==> src/rtl/fifo_drain_reader_pkg.sv <==
// fifo_drain_reader_pkg: shared widths, FSM encoding and channel indices for the egress drain reader.
package fifo_drain_reader_pkg;
  localparam int DATA_WIDTH = 10;
  localparam int COUNT_WIDTH = 5;
  typedef enum logic [1:0] {INIT, ACTIVE, DONE} state_e;
  localparam logic [1:0] CH4 = 2'd0;
  localparam logic [1:0] CH5 = 2'd1;
  localparam logic [1:0] CH6 = 2'd2;
  localparam logic [1:0] CH7 = 2'd3;
  function automatic logic [COUNT_WIDTH-1:0] sat_inc(input logic [COUNT_WIDTH-1:0] c);
    return &c ? c : c + 1'b1;
  endfunction
endpackage

==> src/rtl/fifo_drain_reader_if.sv <==
// fifo_drain_reader_if: FIFO egress, drained-word stream and count-query signals of the drain reader.
interface fifo_drain_reader_if;
  import fifo_drain_reader_pkg::*;
  logic init;
  logic IDLE;
  logic empty4, empty5, empty6, empty7;
  logic [DATA_WIDTH-1:0] FIFO_data_out4, FIFO_data_out5, FIFO_data_out6, FIFO_data_out7;
  logic pop4, pop5, pop6, pop7;
  logic [DATA_WIDTH-1:0] data_out;
  logic data_valid;
  logic [1:0] data_ch;
  logic req;
  logic [1:0] idx;
  logic [COUNT_WIDTH-1:0] cnt;
  logic cnt_valid;
  logic done;
  modport master (
    input init, IDLE, empty4, empty5, empty6, empty7,
    input FIFO_data_out4, FIFO_data_out5, FIFO_data_out6, FIFO_data_out7, req, idx,
    output pop4, pop5, pop6, pop7, data_out, data_valid, data_ch, cnt, cnt_valid, done
  );
  modport slave (
    output init, IDLE, empty4, empty5, empty6, empty7,
    output FIFO_data_out4, FIFO_data_out5, FIFO_data_out6, FIFO_data_out7, req, idx,
    input pop4, pop5, pop6, pop7, data_out, data_valid, data_ch, cnt, cnt_valid, done
  );
endinterface

==> src/rtl/fifo_drain_reader_rr_pick4.sv <==
// rr_pick4: combinational round-robin picker, first requester at or after ptr wins.
module rr_pick4 (
  input  logic [3:0] req_i,
  input  logic [1:0] ptr_i,
  output logic [3:0] gnt_o,
  output logic [1:0] idx_o,
  output logic       any_o
);
  always_comb begin
    idx_o = ptr_i;
    for (int k = 3; k >= 0; k--) if (req_i[ptr_i + 2'(k)]) idx_o = ptr_i + 2'(k);
    any_o = |req_i;
    gnt_o = any_o ? 4'b0001 << idx_o : 4'b0000;
  end
endmodule

==> src/rtl/fifo_drain_reader.sv <==
// fifo_drain_reader: round-robin drains FIFOs 4..7 into a tagged word stream with per-channel counts.
module fifo_drain_reader
  import fifo_drain_reader_pkg::*;
(
  input logic clk,
  input logic reset,
  fifo_drain_reader_if.master bus
);
  state_e state_q, state_d;
  logic [3:0] empty, gnt;
  logic [1:0] gnt_idx, ptr_q, ptr_d, p1_ch_q, ch_q;
  logic gnt_any, pop_en, pop_any, all_empty, in_flight, p1_v_q, dv_q, qv_q;
  logic [DATA_WIDTH-1:0] fifo_data [4];
  logic [DATA_WIDTH-1:0] dout_q;
  logic [COUNT_WIDTH-1:0] cnt_q [4];
  logic [COUNT_WIDTH-1:0] qcnt_q;

  assign empty = {bus.empty7, bus.empty6, bus.empty5, bus.empty4};
  assign all_empty = &empty;
  assign in_flight = p1_v_q | dv_q;

  always_comb begin
    fifo_data[CH4] = bus.FIFO_data_out4;
    fifo_data[CH5] = bus.FIFO_data_out5;
    fifo_data[CH6] = bus.FIFO_data_out6;
    fifo_data[CH7] = bus.FIFO_data_out7;
  end

  rr_pick4 picker (.req_i(~empty), .ptr_i(ptr_q), .gnt_o(gnt), .idx_o(gnt_idx), .any_o(gnt_any));

  always_ff @(posedge clk) state_q <= reset ? INIT : state_d;

  always_comb begin
    state_d = !bus.init ? INIT :
              state_q == INIT ? ACTIVE :
              (state_q == ACTIVE && all_empty && !in_flight && bus.IDLE) ? DONE :
              (state_q == DONE && !all_empty) ? ACTIVE : state_q;
  end

  // Dropping init stops pops in the same cycle, before the state register catches up.
  always_comb begin
    pop_en = state_q == ACTIVE && bus.init && !reset;
    bus.done = state_q == DONE;
  end

  assign pop_any = pop_en & gnt_any;
  assign ptr_d = pop_any ? gnt_idx + 2'd1 : ptr_q;
  assign {bus.pop7, bus.pop6, bus.pop5, bus.pop4} = pop_any ? gnt : 4'b0000;

  always_ff @(posedge clk)
    if (reset) begin
      ptr_q <= '0;
      p1_v_q <= 1'b0;
      p1_ch_q <= '0;
      dv_q <= 1'b0;
      ch_q <= '0;
      dout_q <= '0;
    end else begin
      ptr_q <= ptr_d;
      p1_v_q <= pop_any;
      if (pop_any) p1_ch_q <= gnt_idx;
      dv_q <= p1_v_q;
      if (p1_v_q) begin
        dout_q <= fifo_data[p1_ch_q];
        ch_q <= p1_ch_q;
      end
    end

  always_ff @(posedge clk)
    if (reset) cnt_q <= '{default: '0};
    else if (dv_q) cnt_q[ch_q] <= sat_inc(cnt_q[ch_q]);

  always_ff @(posedge clk)
    if (reset) begin
      qv_q <= 1'b0;
      qcnt_q <= '0;
    end else begin
      qv_q <= bus.req;
      if (bus.req) qcnt_q <= cnt_q[bus.idx];
    end

  assign bus.data_out = dout_q;
  assign bus.data_valid = dv_q;
  assign bus.data_ch = ch_q;
  assign bus.cnt = qcnt_q;
  assign bus.cnt_valid = qv_q;
endmodule

==> src/flat_wrapper.sv <==
// flat-port wrapper written by rule: the top's interface ports become plain ports
module fifo_drain_reader_flat import fifo_drain_reader_pkg::*;
  (clk, reset, bus_init, bus_IDLE, bus_empty4, bus_empty5, bus_empty6, bus_empty7, bus_FIFO_data_out4, bus_FIFO_data_out5, bus_FIFO_data_out6, bus_FIFO_data_out7, bus_req, bus_idx, bus_pop4, bus_pop5, bus_pop6, bus_pop7, bus_data_out, bus_data_valid, bus_data_ch, bus_cnt, bus_cnt_valid, bus_done);
  fifo_drain_reader_if bus_i ();
  input logic clk;
  input logic reset;
  input wire logic [$bits(bus_i.init)-1:0] bus_init;
  input wire logic [$bits(bus_i.IDLE)-1:0] bus_IDLE;
  input wire logic [$bits(bus_i.empty4)-1:0] bus_empty4;
  input wire logic [$bits(bus_i.empty5)-1:0] bus_empty5;
  input wire logic [$bits(bus_i.empty6)-1:0] bus_empty6;
  input wire logic [$bits(bus_i.empty7)-1:0] bus_empty7;
  input wire logic [$bits(bus_i.FIFO_data_out4)-1:0] bus_FIFO_data_out4;
  input wire logic [$bits(bus_i.FIFO_data_out5)-1:0] bus_FIFO_data_out5;
  input wire logic [$bits(bus_i.FIFO_data_out6)-1:0] bus_FIFO_data_out6;
  input wire logic [$bits(bus_i.FIFO_data_out7)-1:0] bus_FIFO_data_out7;
  input wire logic [$bits(bus_i.req)-1:0] bus_req;
  input wire logic [$bits(bus_i.idx)-1:0] bus_idx;
  output wire logic [$bits(bus_i.pop4)-1:0] bus_pop4;
  output wire logic [$bits(bus_i.pop5)-1:0] bus_pop5;
  output wire logic [$bits(bus_i.pop6)-1:0] bus_pop6;
  output wire logic [$bits(bus_i.pop7)-1:0] bus_pop7;
  output wire logic [$bits(bus_i.data_out)-1:0] bus_data_out;
  output wire logic [$bits(bus_i.data_valid)-1:0] bus_data_valid;
  output wire logic [$bits(bus_i.data_ch)-1:0] bus_data_ch;
  output wire logic [$bits(bus_i.cnt)-1:0] bus_cnt;
  output wire logic [$bits(bus_i.cnt_valid)-1:0] bus_cnt_valid;
  output wire logic [$bits(bus_i.done)-1:0] bus_done;
  assign bus_i.init = bus_init;
  assign bus_i.IDLE = bus_IDLE;
  assign bus_i.empty4 = bus_empty4;
  assign bus_i.empty5 = bus_empty5;
  assign bus_i.empty6 = bus_empty6;
  assign bus_i.empty7 = bus_empty7;
  assign bus_i.FIFO_data_out4 = bus_FIFO_data_out4;
  assign bus_i.FIFO_data_out5 = bus_FIFO_data_out5;
  assign bus_i.FIFO_data_out6 = bus_FIFO_data_out6;
  assign bus_i.FIFO_data_out7 = bus_FIFO_data_out7;
  assign bus_i.req = bus_req;
  assign bus_i.idx = bus_idx;
  assign bus_pop4 = bus_i.pop4;
  assign bus_pop5 = bus_i.pop5;
  assign bus_pop6 = bus_i.pop6;
  assign bus_pop7 = bus_i.pop7;
  assign bus_data_out = bus_i.data_out;
  assign bus_data_valid = bus_i.data_valid;
  assign bus_data_ch = bus_i.data_ch;
  assign bus_cnt = bus_i.cnt;
  assign bus_cnt_valid = bus_i.cnt_valid;
  assign bus_done = bus_i.done;
  fifo_drain_reader u_core (.clk(clk), .reset(reset), .bus(bus_i));
endmodule
==> config.mk <==
export PLATFORM = asap7
export DESIGN_NAME = fifo_drain_reader_flat
export DESIGN_NICKNAME = d
export VERILOG_FILES = /design/src/rtl/fifo_drain_reader_pkg.sv /design/src/rtl/fifo_drain_reader_if.sv /design/src/rtl/fifo_drain_reader_rr_pick4.sv /design/src/rtl/fifo_drain_reader.sv /design/src/flat_wrapper.sv
export SDC_FILE = /design/constraint.sdc
export NUM_CORES = 1
export LEC_CHECK = 0
export BUFFER_PORTS_ARGS = -buffer_cell BUFx2_ASAP7_75t_R
export CORE_UTILIZATION = 55
export CORNER = TC
export CTS_BUF_LIST = BUFx2_ASAP7_75t_R
export CTS_CLUSTER_DIAMETER = 25
export DETAILED_ROUTE_END_ITERATION = 8
export MAX_ROUTING_LAYER = M5
export PLACE_DENSITY_LB_ADDON = 0.15
export SYNTH_ARGS = -nofsm -noshare
export SYNTH_HDL_FRONTEND = slang
export SYNTH_HIERARCHICAL = 1
export SYNTH_MINIMUM_KEEP_SIZE = 0
export SYNTH_SLANG_ARGS = --single-unit
==> constraint.sdc <==
# times in ps, capacitances in fF
create_clock -name clk -period 718 [get_ports clk]
set_input_delay 35.9 -clock clk [delete_from_list [all_inputs] [get_ports clk]]
set_output_delay 35.9 -clock clk [all_outputs]
set_load 0.5 [all_outputs]
==> asap7_excerpts/config.mk <==
# From asap7/config.mk (excerpt)
# The design's config.mk overrides what is set with ?=.
export DONT_USE_CELLS          = *x1p*_ASAP7* *xp*_ASAP7*
export DONT_USE_CELLS          += SDF* ICG*
export IO_PLACER_H             ?= M4
export IO_PLACER_V             ?= M5
export MIN_ROUTING_LAYER       ?= M2
export MIN_CLK_ROUTING_LAYER   ?= M4
export MAX_ROUTING_LAYER       ?= M7
==> asap7_excerpts/tech.lef <==
# From asap7/lef/asap7_tech_1x_201209.lef (excerpt)
LAYER M2
  TYPE ROUTING ;
  DIRECTION HORIZONTAL ;
  WIDTH 0.018 ;
  PITCH 0.045 0.036 ;
END M2
LAYER M3
  TYPE ROUTING ;
  DIRECTION VERTICAL ;
  PITCH 0.036 ;
  WIDTH 0.018 ;
END M3
LAYER M4
  TYPE ROUTING ;
  DIRECTION HORIZONTAL ;
  PITCH 0.048 ;
  WIDTH 0.024 ;
END M4
LAYER M5
  TYPE ROUTING ;
  DIRECTION VERTICAL ;
  PITCH 0.048 ;
  WIDTH 0.024 ;
END M5
LAYER M6
  TYPE ROUTING ;
  DIRECTION HORIZONTAL ;
  PITCH 0.064 ;
  WIDTH 0.032 ;
END M6
LAYER M7
  TYPE ROUTING ;
  DIRECTION VERTICAL ;
  PITCH 0.064 ;
  WIDTH 0.032 ;
  TYPE ROUTING ;
  DIRECTION VERTICAL ;
END M7
# From asap7/lef/asap7sc7p5t_28_R_1x_220121a.lef (excerpt)
SITE asap7sc7p5t
  CLASS CORE ;
  SIZE 0.054 BY 0.270 ;
END asap7sc7p5t
==> asap7_excerpts/setRC.tcl <==
# From asap7/setRC.tcl (excerpt)
# kohm/um and fF/um, for estimates until the routed wires are extracted.
set_layer_rc -layer M2 -resistance 4.62311E-02 -capacitance 1.84542E-01
set_layer_rc -layer M3 -resistance 3.63251E-02 -capacitance 1.53955E-01
set_layer_rc -layer M4 -resistance 2.03083E-02 -capacitance 1.89434E-01
set_layer_rc -layer M5 -resistance 1.93005E-02 -capacitance 1.71593E-01
set_layer_rc -layer M6 -resistance 1.18619E-02 -capacitance 1.76146E-01
set_layer_rc -layer M7 -resistance 1.25311E-02 -capacitance 1.47030E-01
set_wire_rc -signal -resistance 3.23151E-02 -capacitance 1.73323E-01
set_wire_rc -clock -resistance 5.13971E-02 -capacitance 1.44549E-01
==> asap7_excerpts/cells.lib <==
/* Excerpt of the cell library that the flow read, with its values unchanged. It holds, for a
   selection of cell families, the type with the most total area after synthesis. Some cells of the
   worst setup path after synthesis are included. Delay tables are given for some arcs of that path,
   cut to the rows and columns near its slews and loads. Of an arc's conditions, only those that set
   its delay on the path are kept. Units and nominal conditions, the same in each file, are given
   once. Everything else is left out. */
/* asap7/lib/NLDM/asap7sc7p5t_AO_RVT_TT_nldm_211120.lib.gz */
library (asap7sc7p5t_AO_RVT_TT_nldm_211120) {
  delay_model : table_lookup;
  capacitive_load_unit (1,ff);
  leakage_power_unit : "1pW";
  time_unit : "1ps";
  voltage_unit : "1V";
  nom_temperature : 25;
  nom_voltage : 0.7;
  operating_conditions (PVT_0P7V_25C) {
    process : 1;
    temperature : 25;
    voltage : 0.7;
  }
  lu_table_template (delay_template_7x7_x1) {
    variable_1 : input_net_transition;
    variable_2 : total_output_net_capacitance;
  }
  cell (AO21x1_ASAP7_75t_R) {
    area : 0.08748;
    pin (Y) {
      direction : output;
      function : "(A1 * A2) + (B)";
      max_capacitance : 46.08;
      timing () {
        related_pin : "A2";
        timing_sense : positive_unate;
        timing_type : combinational;
        cell_rise (delay_template_7x7_x1) {
          index_1 ("10, 20, 40");
          index_2 ("1.44, 2.88, 5.76");
          values ( \
            "21.6238, 27.6304, 39.1432", \
            "24.5057, 30.5382, 42.0399", \
            "28.6033, 34.7902, 46.37" \
          );
        }
      }
    }
    pin (A1) {
      direction : input;
      capacitance : 0.556025;
      rise_capacitance : 0.556025;
      fall_capacitance : 0.547479;
    }
    pin (A2) {
      direction : input;
      capacitance : 0.57002;
      rise_capacitance : 0.57002;
      fall_capacitance : 0.56961;
    }
    pin (B) {
      direction : input;
      capacitance : 0.570737;
      rise_capacitance : 0.56451;
      fall_capacitance : 0.570737;
    }
  }
}
/* asap7/lib/NLDM/asap7sc7p5t_INVBUF_RVT_TT_nldm_220122.lib.gz */
library (asap7sc7p5t_INVBUF_RVT_TT_nldm_211120) {
  lu_table_template (delay_template_7x7_x1) {
    variable_1 : input_net_transition;
    variable_2 : total_output_net_capacitance;
  }
  cell (BUFx12f_ASAP7_75t_R) {
    area : 0.26244;
    pin (Y) {
      direction : output;
      function : "A";
      max_capacitance : 368.64;
      timing () {
        related_pin : "A";
        timing_sense : positive_unate;
        timing_type : combinational;
        cell_fall (delay_template_7x7_x1) {
          index_1 ("5, 10, 20, 40");
          index_2 ("5.76, 11.52, 23.04");
          values ( \
            "16.2531, 18.6136, 22.5512", \
            "18.1214, 20.4883, 24.4453", \
            "21.6225, 23.9807, 27.9103", \
            "27.5888, 30.0249, 34.0631" \
          );
        }
      }
    }
    pin (A) {
      direction : input;
      capacitance : 2.34288;
      rise_capacitance : 2.34288;
      fall_capacitance : 2.34141;
    }
  }
}
/* asap7/lib/NLDM/asap7sc7p5t_OA_RVT_TT_nldm_211120.lib.gz */
library (asap7sc7p5t_OA_RVT_TT_nldm_211120) {
  lu_table_template (delay_template_7x7_x1) {
    variable_1 : input_net_transition;
    variable_2 : total_output_net_capacitance;
  }
  cell (OA211x2_ASAP7_75t_R) {
    area : 0.11664;
    leakage_power () {
      value : 158.446;
    }
    pin (Y) {
      direction : output;
      function : "(A1 * B * C) + (A2 * B * C)";
      max_capacitance : 92.16;
      timing () {
        related_pin : "B";
        timing_sense : positive_unate;
        timing_type : combinational;
        when : "(A1 * !A2 * C)";
        cell_rise (delay_template_7x7_x1) {
          index_1 ("10, 20");
          index_2 ("2.88, 5.76, 11.52");
          values ( \
            "32.3016, 39.224, 51.4423", \
            "34.6914, 41.607, 53.8302" \
          );
        }
      }
    }
    pin (A1) {
      direction : input;
      capacitance : 0.488092;
      rise_capacitance : 0.483123;
      fall_capacitance : 0.488092;
    }
    pin (A2) {
      direction : input;
      capacitance : 0.516908;
      rise_capacitance : 0.516651;
      fall_capacitance : 0.516908;
    }
    pin (B) {
      direction : input;
      capacitance : 0.393812;
      rise_capacitance : 0.393812;
      fall_capacitance : 0.387549;
    }
    pin (C) {
      direction : input;
      capacitance : 0.404454;
      rise_capacitance : 0.404454;
      fall_capacitance : 0.395856;
    }
  }
  cell (OA222x2_ASAP7_75t_R) {
    area : 0.17496;
    pin (Y) {
      direction : output;
      function : "(A1 * B1 * C1) + (A1 * B1 * C2) + (A1 * B2 * C1) + (A1 * B2 * C2) + (A2 * B1 * C1) + (A2 * B1 * C2) + (A2 * B2 * C1) + (A2 * B2 * C2)";
      max_capacitance : 92.16;
      timing () {
        related_pin : "B1";
        timing_sense : positive_unate;
        timing_type : combinational;
        when : "(!A1 * A2 * !B2 * !C1 * C2)";
        cell_rise (delay_template_7x7_x1) {
          index_1 ("20, 40, 80");
          index_2 ("1.44, 2.88, 5.76");
          values ( \
            "36.8332, 41.2648, 48.5167", \
            "41.4869, 45.8926, 53.114", \
            "49.3456, 53.8753, 61.2552" \
          );
        }
      }
    }
    pin (A1) {
      direction : input;
      capacitance : 0.589071;
      rise_capacitance : 0.588953;
      fall_capacitance : 0.589071;
    }
    pin (A2) {
      direction : input;
      capacitance : 0.54543;
      rise_capacitance : 0.538624;
      fall_capacitance : 0.54543;
    }
    pin (B1) {
      direction : input;
      capacitance : 0.544597;
      rise_capacitance : 0.544597;
      fall_capacitance : 0.538149;
    }
    pin (B2) {
      direction : input;
      capacitance : 0.498912;
      rise_capacitance : 0.497985;
      fall_capacitance : 0.498912;
    }
    pin (C1) {
      direction : input;
      capacitance : 0.548482;
      rise_capacitance : 0.548482;
      fall_capacitance : 0.541228;
    }
    pin (C2) {
      direction : input;
      capacitance : 0.515187;
      rise_capacitance : 0.515187;
      fall_capacitance : 0.514814;
    }
  }
}
/* asap7/lib/NLDM/asap7sc7p5t_SEQ_RVT_TT_nldm_220123.lib */
library (asap7sc7p5t_SEQ_RVT_TT_nldm_220123) {
  lu_table_template (delay_template_7x7) {
    variable_1 : input_net_transition;
    variable_2 : total_output_net_capacitance;
  }
  cell (DFFHQNx1_ASAP7_75t_R) {
    area : 0.2916;
    leakage_power () {
      value : 229.737;
    }
    pin (QN) {
      direction : output;
      function : "IQN";
      max_capacitance : 46.08;
      timing () {
        related_pin : "CLK";
        timing_sense : non_unate;
        timing_type : rising_edge;
        cell_fall (delay_template_7x7) {
          index_1 ("5, 10");
          index_2 ("0.72, 1.44");
          values ( \
            "45.3965, 50.6291", \
            "47.1353, 52.3665" \
          );
        }
      }
    }
    pin (CLK) {
      direction : input;
      capacitance : 0.474736;
      rise_capacitance : 0.474467;
      fall_capacitance : 0.474736;
    }
    pin (D) {
      direction : input;
      capacitance : 0.558822;
      rise_capacitance : 0.558822;
      fall_capacitance : 0.555706;
    }
    ff (IQN,IQNN) {
      clocked_on : "CLK";
      next_state : "!D";
    }
  }
}
/* asap7/lib/NLDM/asap7sc7p5t_SIMPLE_RVT_TT_nldm_211120.lib.gz */
library (asap7sc7p5t_SIMPLE_RVT_TT_nldm_211120) {
  lu_table_template (delay_template_7x7_x1) {
    variable_1 : input_net_transition;
    variable_2 : total_output_net_capacitance;
  }
  cell (NAND2x1_ASAP7_75t_R) {
    area : 0.08748;
    leakage_power () {
      value : 91.2355;
    }
    pin (Y) {
      direction : output;
      function : "(!A) + (!B)";
      max_capacitance : 46.08;
      timing () {
        related_pin : "A";
        timing_sense : negative_unate;
        timing_type : combinational;
        cell_rise (delay_template_7x7_x1) {
          index_1 ("5, 10, 20");
          index_2 ("0.72, 1.44");
          values ( \
            "10.3771, 13.3413", \
            "12.0925, 15.154", \
            "15.7507, 18.7545" \
          );
        }
      }
    }
    pin (A) {
      direction : input;
      capacitance : 0.990183;
      rise_capacitance : 0.990183;
      fall_capacitance : 0.953971;
    }
    pin (B) {
      direction : input;
      capacitance : 0.990331;
      rise_capacitance : 0.988843;
      fall_capacitance : 0.990331;
    }
  }
}
# == Word level (Yosys, flattened, before mapping) ==
# Cells that the tools add are included.
# totals
reg_bits,46
latchBits,0
ramBits,0
mem_bits_ro,0
input_bits,51
mem_count,0
# op_classes
n_addsub,5
mul,0
n_div,0
n_lt_le_gt_ge,8
n_eq_ne,2
shift,1
n_mux,30
n_bitwise,7
reduce_logical,18
# ops
operator,n
2-to-1 mux 5 bit,6
binary-select mux 10 bit (select 2 bit),1
binary-select mux 5 bit (select 2 bit),2
bitwise mux 20 bit,1
2-to-1 mux 10 bit,2
less-than comparator 2 x 3 -> 1 bit (second input constant),4
2-to-1 mux 2 bit,6
demux 5 bit (select 2 bit),1
>= comparator 3 bit (second input constant),3
inverter 2 -> 3 bit,3
binary-select mux 1 bit (select 2 bit),4
2-to-1 mux 4 bit,2
logical AND 1 bit,7
adder 5 x 1 -> 5 bit (second input constant),1
2-to-1 mux 1 bit,5
AND reduction 5 bit,1
adder 2 x 1 -> 2 bit (second input constant),2
adder 2 bit (second input constant),2
inverter 4 bit,1
AND reduction 4 bit,1
OR reduction 4 bit,1
<< shifter 1 x 2 -> 4 bit (first input constant),1
zero test 1 bit,3
less-than comparator 3 x 1 -> 1 bit (second input constant),1
other kinds (10),10

# == Longest topological paths before layout ==
# depth
depth_word,10
mapped_depth,9
ltp_nobuf,8

# == Cells and area by module ==
# The synthesis kept the hierarchy.
# by_module_without_submodules
mod,n_inst,cells_each,area_each_um2
fifo_drain_reader,1,345,40.605
rr_pick4,1,33,3.047

# == Worst setup path after synthesis ==
# Ideal clock, no wire load.
# synth_timing
path_kind,register -> register
startpoint,"register u_core.ch_q[0], in the netlist u_core/bus.data_ch[0]"
endpoint,register u_core/cnt_q[19] in the netlist's numbering
setup_ps,20.2
arrival_ps,235.3
required_ps,697.8
path_slack_ps,462.5
stages_incl_launch_ff,8
cell_sequence,DFFHQNx1 -> BUFx6f -> BUFx12f -> NAND2x1 -> OA211x2 -> OA222x2 -> AO21x1 -> OA211x2
# synth_between
elab_chain_cells,7
word_cells_on_any_way,13
# synth_rtl
item,line_no,source
start: declaration,fifo_drain_reader.sv:11,"logic [1:0] gnt_idx, ptr_q, ptr_d, p1_ch_q, ch_q;"
start signal: assignment,fifo_drain_reader.sv:65,ch_q <= p1_ch_q;
inverter 2 -> 3 bit (not written as such) *,fifo_drain_reader.sv:71,else if (dv_q) cnt_q[ch_q] <= sat_inc(cnt_q[ch_q]);
binary-select mux 5 bit (select 2 bit),fifo_drain_reader.sv:71,
2-to-1 mux 5 bit (not written as such) (2 in series),fifo_drain_reader.sv:71,
adder 5 x 1 -> 5 bit or AND reduction 5 bit (tied branches),fifo_drain_reader_pkg.sv:11,return &c ? c : c + 1'b1;
2-to-1 mux 5 bit,fifo_drain_reader_pkg.sv:11,
bitwise mux 20 bit *,fifo_drain_reader.sv:71,
end signal: indexed assignment,fifo_drain_reader.sv:71,
end: declaration,fifo_drain_reader.sv:15,logic [COUNT_WIDTH-1:0] cnt_q [4];
# Mark *: on every way between the ends. The rest lies on a longest branch, timed or not. The select of a mux whose other input is x is not followed.
# A chain may end at the register's enable or synchronous reset.

# == Final worst setup path ==
# layout_timing
startpoint,"register u_core.ch_q[0], in the netlist u_core/bus.data_ch[0]"
endpoint,register u_core/cnt_q[8] in the netlist's numbering
# The elaborated chain is that of the path after synthesis.

# == Use of the excerpt's cells after synthesis ==
# synth_cells_by_type
cell,n,total_area_um2
DFFHQNx1,46,13.414
OA211x2,59,6.882
NAND2x1,43,3.762
AO21x1,31,2.712
OA222x2,2,0.350
BUFx12f,1,0.262
other types (24),196,16.271
all cells,378,43.653

# == Slew, load and delay along the worst setup path after synthesis ==
# Ideal clock, no wire load.
# synth_launch
path_kind,register -> register
launch_clk_at_ps,0.0
# synth_path_arcs
cell,pins,edges,input_slew_ps,fanout,output_load_fF,arc_delay_ps
DFFHQNx1,CLK->QN,rise->fall,0.0,1,1.20,47.2
BUFx6f,A->Y,fall->fall,22.9,8,7.84,25.7
BUFx12f,A->Y,fall->fall,13.8,10,8.55,20.6
NAND2x1,A->Y,fall->rise,10.4,1,0.39,10.8
OA211x2,B->Y,rise->rise,16.3,3,2.95,34.0
OA222x2,B1->Y,rise->rise,20.9,5,2.74,41.0
AO21x1,A2->Y,rise->rise,21.4,4,2.13,27.7
OA211x2,A2->Y,rise->rise,23.0,1,0.56,28.3
# synth_path_end
arrival_ps,235.3
required_ps,697.8
path_slack_ps,462.5

==> flow_summary.ini <==
[outcome]
status = finished, final reports clean

[logic_synthesis]
async_flop_share_pct = 0
syn_avg_cell_area_um2 = 0.115
synth_flop_cell = DFFHQNx1
synthTopCellsByArea = DFFHQNx1, OA211x2, NAND2x1
netlist_area_um2 = 43.7
ys_seq_elements = 46
ys_warn_count = 34
synth_cell_types = 30
synth_top_area_cell = DFFHQNx1
syn-num-nets = 429
syn_inst = 378
yosysTopAreaCellShare_pct = 30.7
yosysSeqAreaShare_pct = 30.7

[power_and_ir_drop]
total_power_w = 0.000141
vdd_drop_max_uv = 796
powerDensity_nw_per_um2 = 2850
leakagePower_nw = 45.8

[clock_tree]
cts_buffers = 5
insertion_delay_ps = 55
max-clock-path-buffers = 2
cts_tree = built
cts_sinks = 46
clk_pin_slew_ps = 41
h-tree-depth = 2
cts_root_buffer = BUFx2

[sta]
worstMarginPinSlew_ps = 205
post-route-period-util_pct = 50.2
tns_ps = 0
finalHoldViolations = 0
rsz0062_at_grt = no
slew_headroom_pct = 35.9
fin_skew_ps = 5.13
final-setup-viol-count = 0
period_needed_ps = 360
drv_slew = 0
max_freq_ghz = 2.78

[cells_and_area]
drive_gt1_share_pct = 48.2
layout_common_cells = BUFx2, OA211x2, INVx1, DFFHQNx1, NAND2x1
final_common_cell = BUFx2
area_delta_synth_final_pct = 13.1
nNetsFinal = 488
diodes = 0

[floorplan]
fp.dieArea_um2 = 119
core_area_um2 = 76.5
fp.dieW_um = 10.9
row_count = 32
num_io_pins = 75
fp.dieH_um = 10.9
initial_core_util_pct = 57.1

[hold_path]
hold_depth = 2
hp-class = in -> reg

[route]
wl_m4_um = 80
dr_wl_m3_um = 417
wire_per_inst_um = 1.69
drt_drc_violations_left = 0
postRouteAntennaNets = 0
drt_iter0_drc = 112
routed_via_density = 6.84
vias = 3434
wirelength_m2_um = 316
first_pass_iters = 4
drt-total-wl_um = 848

[grt]
grt_max_degree = 40
gr-total-overflow = 0
globalRouteTotalUtil_pct = 11.7
first_global_vias = 3366
grt_pass1_wl_um = 1460

[setup_path]
slowest_stage = DFFHQNx1
critPathArrivalTime_ps = 403
cp.required_ps = 761
reg2reg_depth = 5
cp_cell_sequence = NAND2x1, OA211x2, OAI22x1, OR5x1, AND4x1
cp-end-kind = flop
crit_path_max_incr_delay_ps = 144
path_max_fanout = 26
critical_path_class = reg -> reg
start_kind = flop

[placement]
dp_hpwl_um = 651
io_buffers = 74
place.gp.congestion = 0.658

[flow_run]
cap_viol_max_count = 0
area by class of cell:
class / count / area, µm²
fill: 461 / 27.1
multi-input combinational: 252 / 25.4
sequential: 46 / 13.4
timing repair buffer: 75 / 5.47
inverter: 57 / 2.62
tap: 64 / 1.87
clock buffer: 7 / 0.510
clock inverter: 1 / 0.0729
critical path: cells and delay by family (launching register included):
| kind | cells | cell delay (ps) |
|---|---|---|
| flip-flops | 1 | 144 |
| AND/OR/NAND/NOR | 3 | 93 |
| AO/OA/AOI/OAI | 2 | 107 |
cell usage after synthesis (3+ instances only):
master	count
INVx2	3
OR5x1	4
BUFx6f	4
BUFx2	16
AND2x2	28
NAND2x1	43
NOR2x1	5
AOI21x1	5
OA211x2	59
INVx3	3
AOI211x1	3
OR2x2	15
AND3x1	4
AO22x1	3
INVx1	51
DFFHQNx1	46
OA21x2	15
AO32x1	4
AO21x1	31
OR3x1	16
AND4x1	7
report_power, final:
| part | total (W) | switching (W) | internal [W] |
|---|---|---|---|
| sequential | 0.0000794 | 0.00000202 | 0.0000773 |
| clock | 0.0000337 | 0.0000233 | 0.0000104 |
| combinational | 0.0000277 | 0.0000119 | 0.0000158 |
timing repair:
| item | CTS | global route |
|---|---|---|
| setup buffers | 0 | 0 |
| gates resized for setup | 0 | 0 |
| hold buffers | 0 | 1 |
| hold endpoints to repair | 0 | 1 |
per-layer routing:
layer  vias up  global-route usage, %  part of all wire (%)
M7           -                      -                     0
M6           0                      -                     0
M2        1757                   19.3                    37
M3         207                   18.4                    49
M1        1428                      -                     -
M4          42                   3.18                   9.4
M5           0                   2.78                   3.9
final timing paths:
check | startpoint | endpoint | slack (ps)
worst min register to register | u_core/ptr_q[0] | u_core/ptr_q[0] | 58
worst max register to register | u_core/bus.data_ch[0] | u_core/cnt_q[8] | 358
worst min-delay path | bus_req | u_core/bus.cnt_valid | 5
worst max-delay path | u_core/bus.data_ch[0] | u_core/cnt_q[8] | 358
cells by family after synthesis:
logic type      Yosys count  synth area share [%]
flops                    46                  30.7
xor+xnor                  1                 0.367
simple gates            128                  26.8
compound gates          123                  31.1
buf+inv                  80                  11.0
sequential cells by signal (all words and copies together) (netlist names):
name and count:
u_core/bus.cnt 5, u_core/bus.cnt_valid 1, u_core/bus.data_ch 2, u_core/bus.data_out 10, u_core/bus.data_valid 1, u_core/cnt_q 20, u_core/p1_ch_q 2, u_core/p1_v_q 1
u_core/ptr_q 2, u_core/state_q 2
stage by stage:
stage | instance area [µm²] | hold slack, ps | std cells | util, % | setup WS (ps)
3_5_place_dp | 48.7 | 58.2 | 493 | 63.7 | 367
6_report | 49.4 | 4.60 | 502 | 64.5 | 358
3_3_place_gp | 48.7 | 58.8 | 493 | 63.7 | 371
4_1_cts | 49.3 | 1.01 | 501 | 64.4 | 364
5_1_grt | 49.4 | 0.647 | 502 | 64.5 | 348
2_1_floorplan | 43.7 | 42.9 | 378 | - | 462
(Power assumes the default switching activity.)
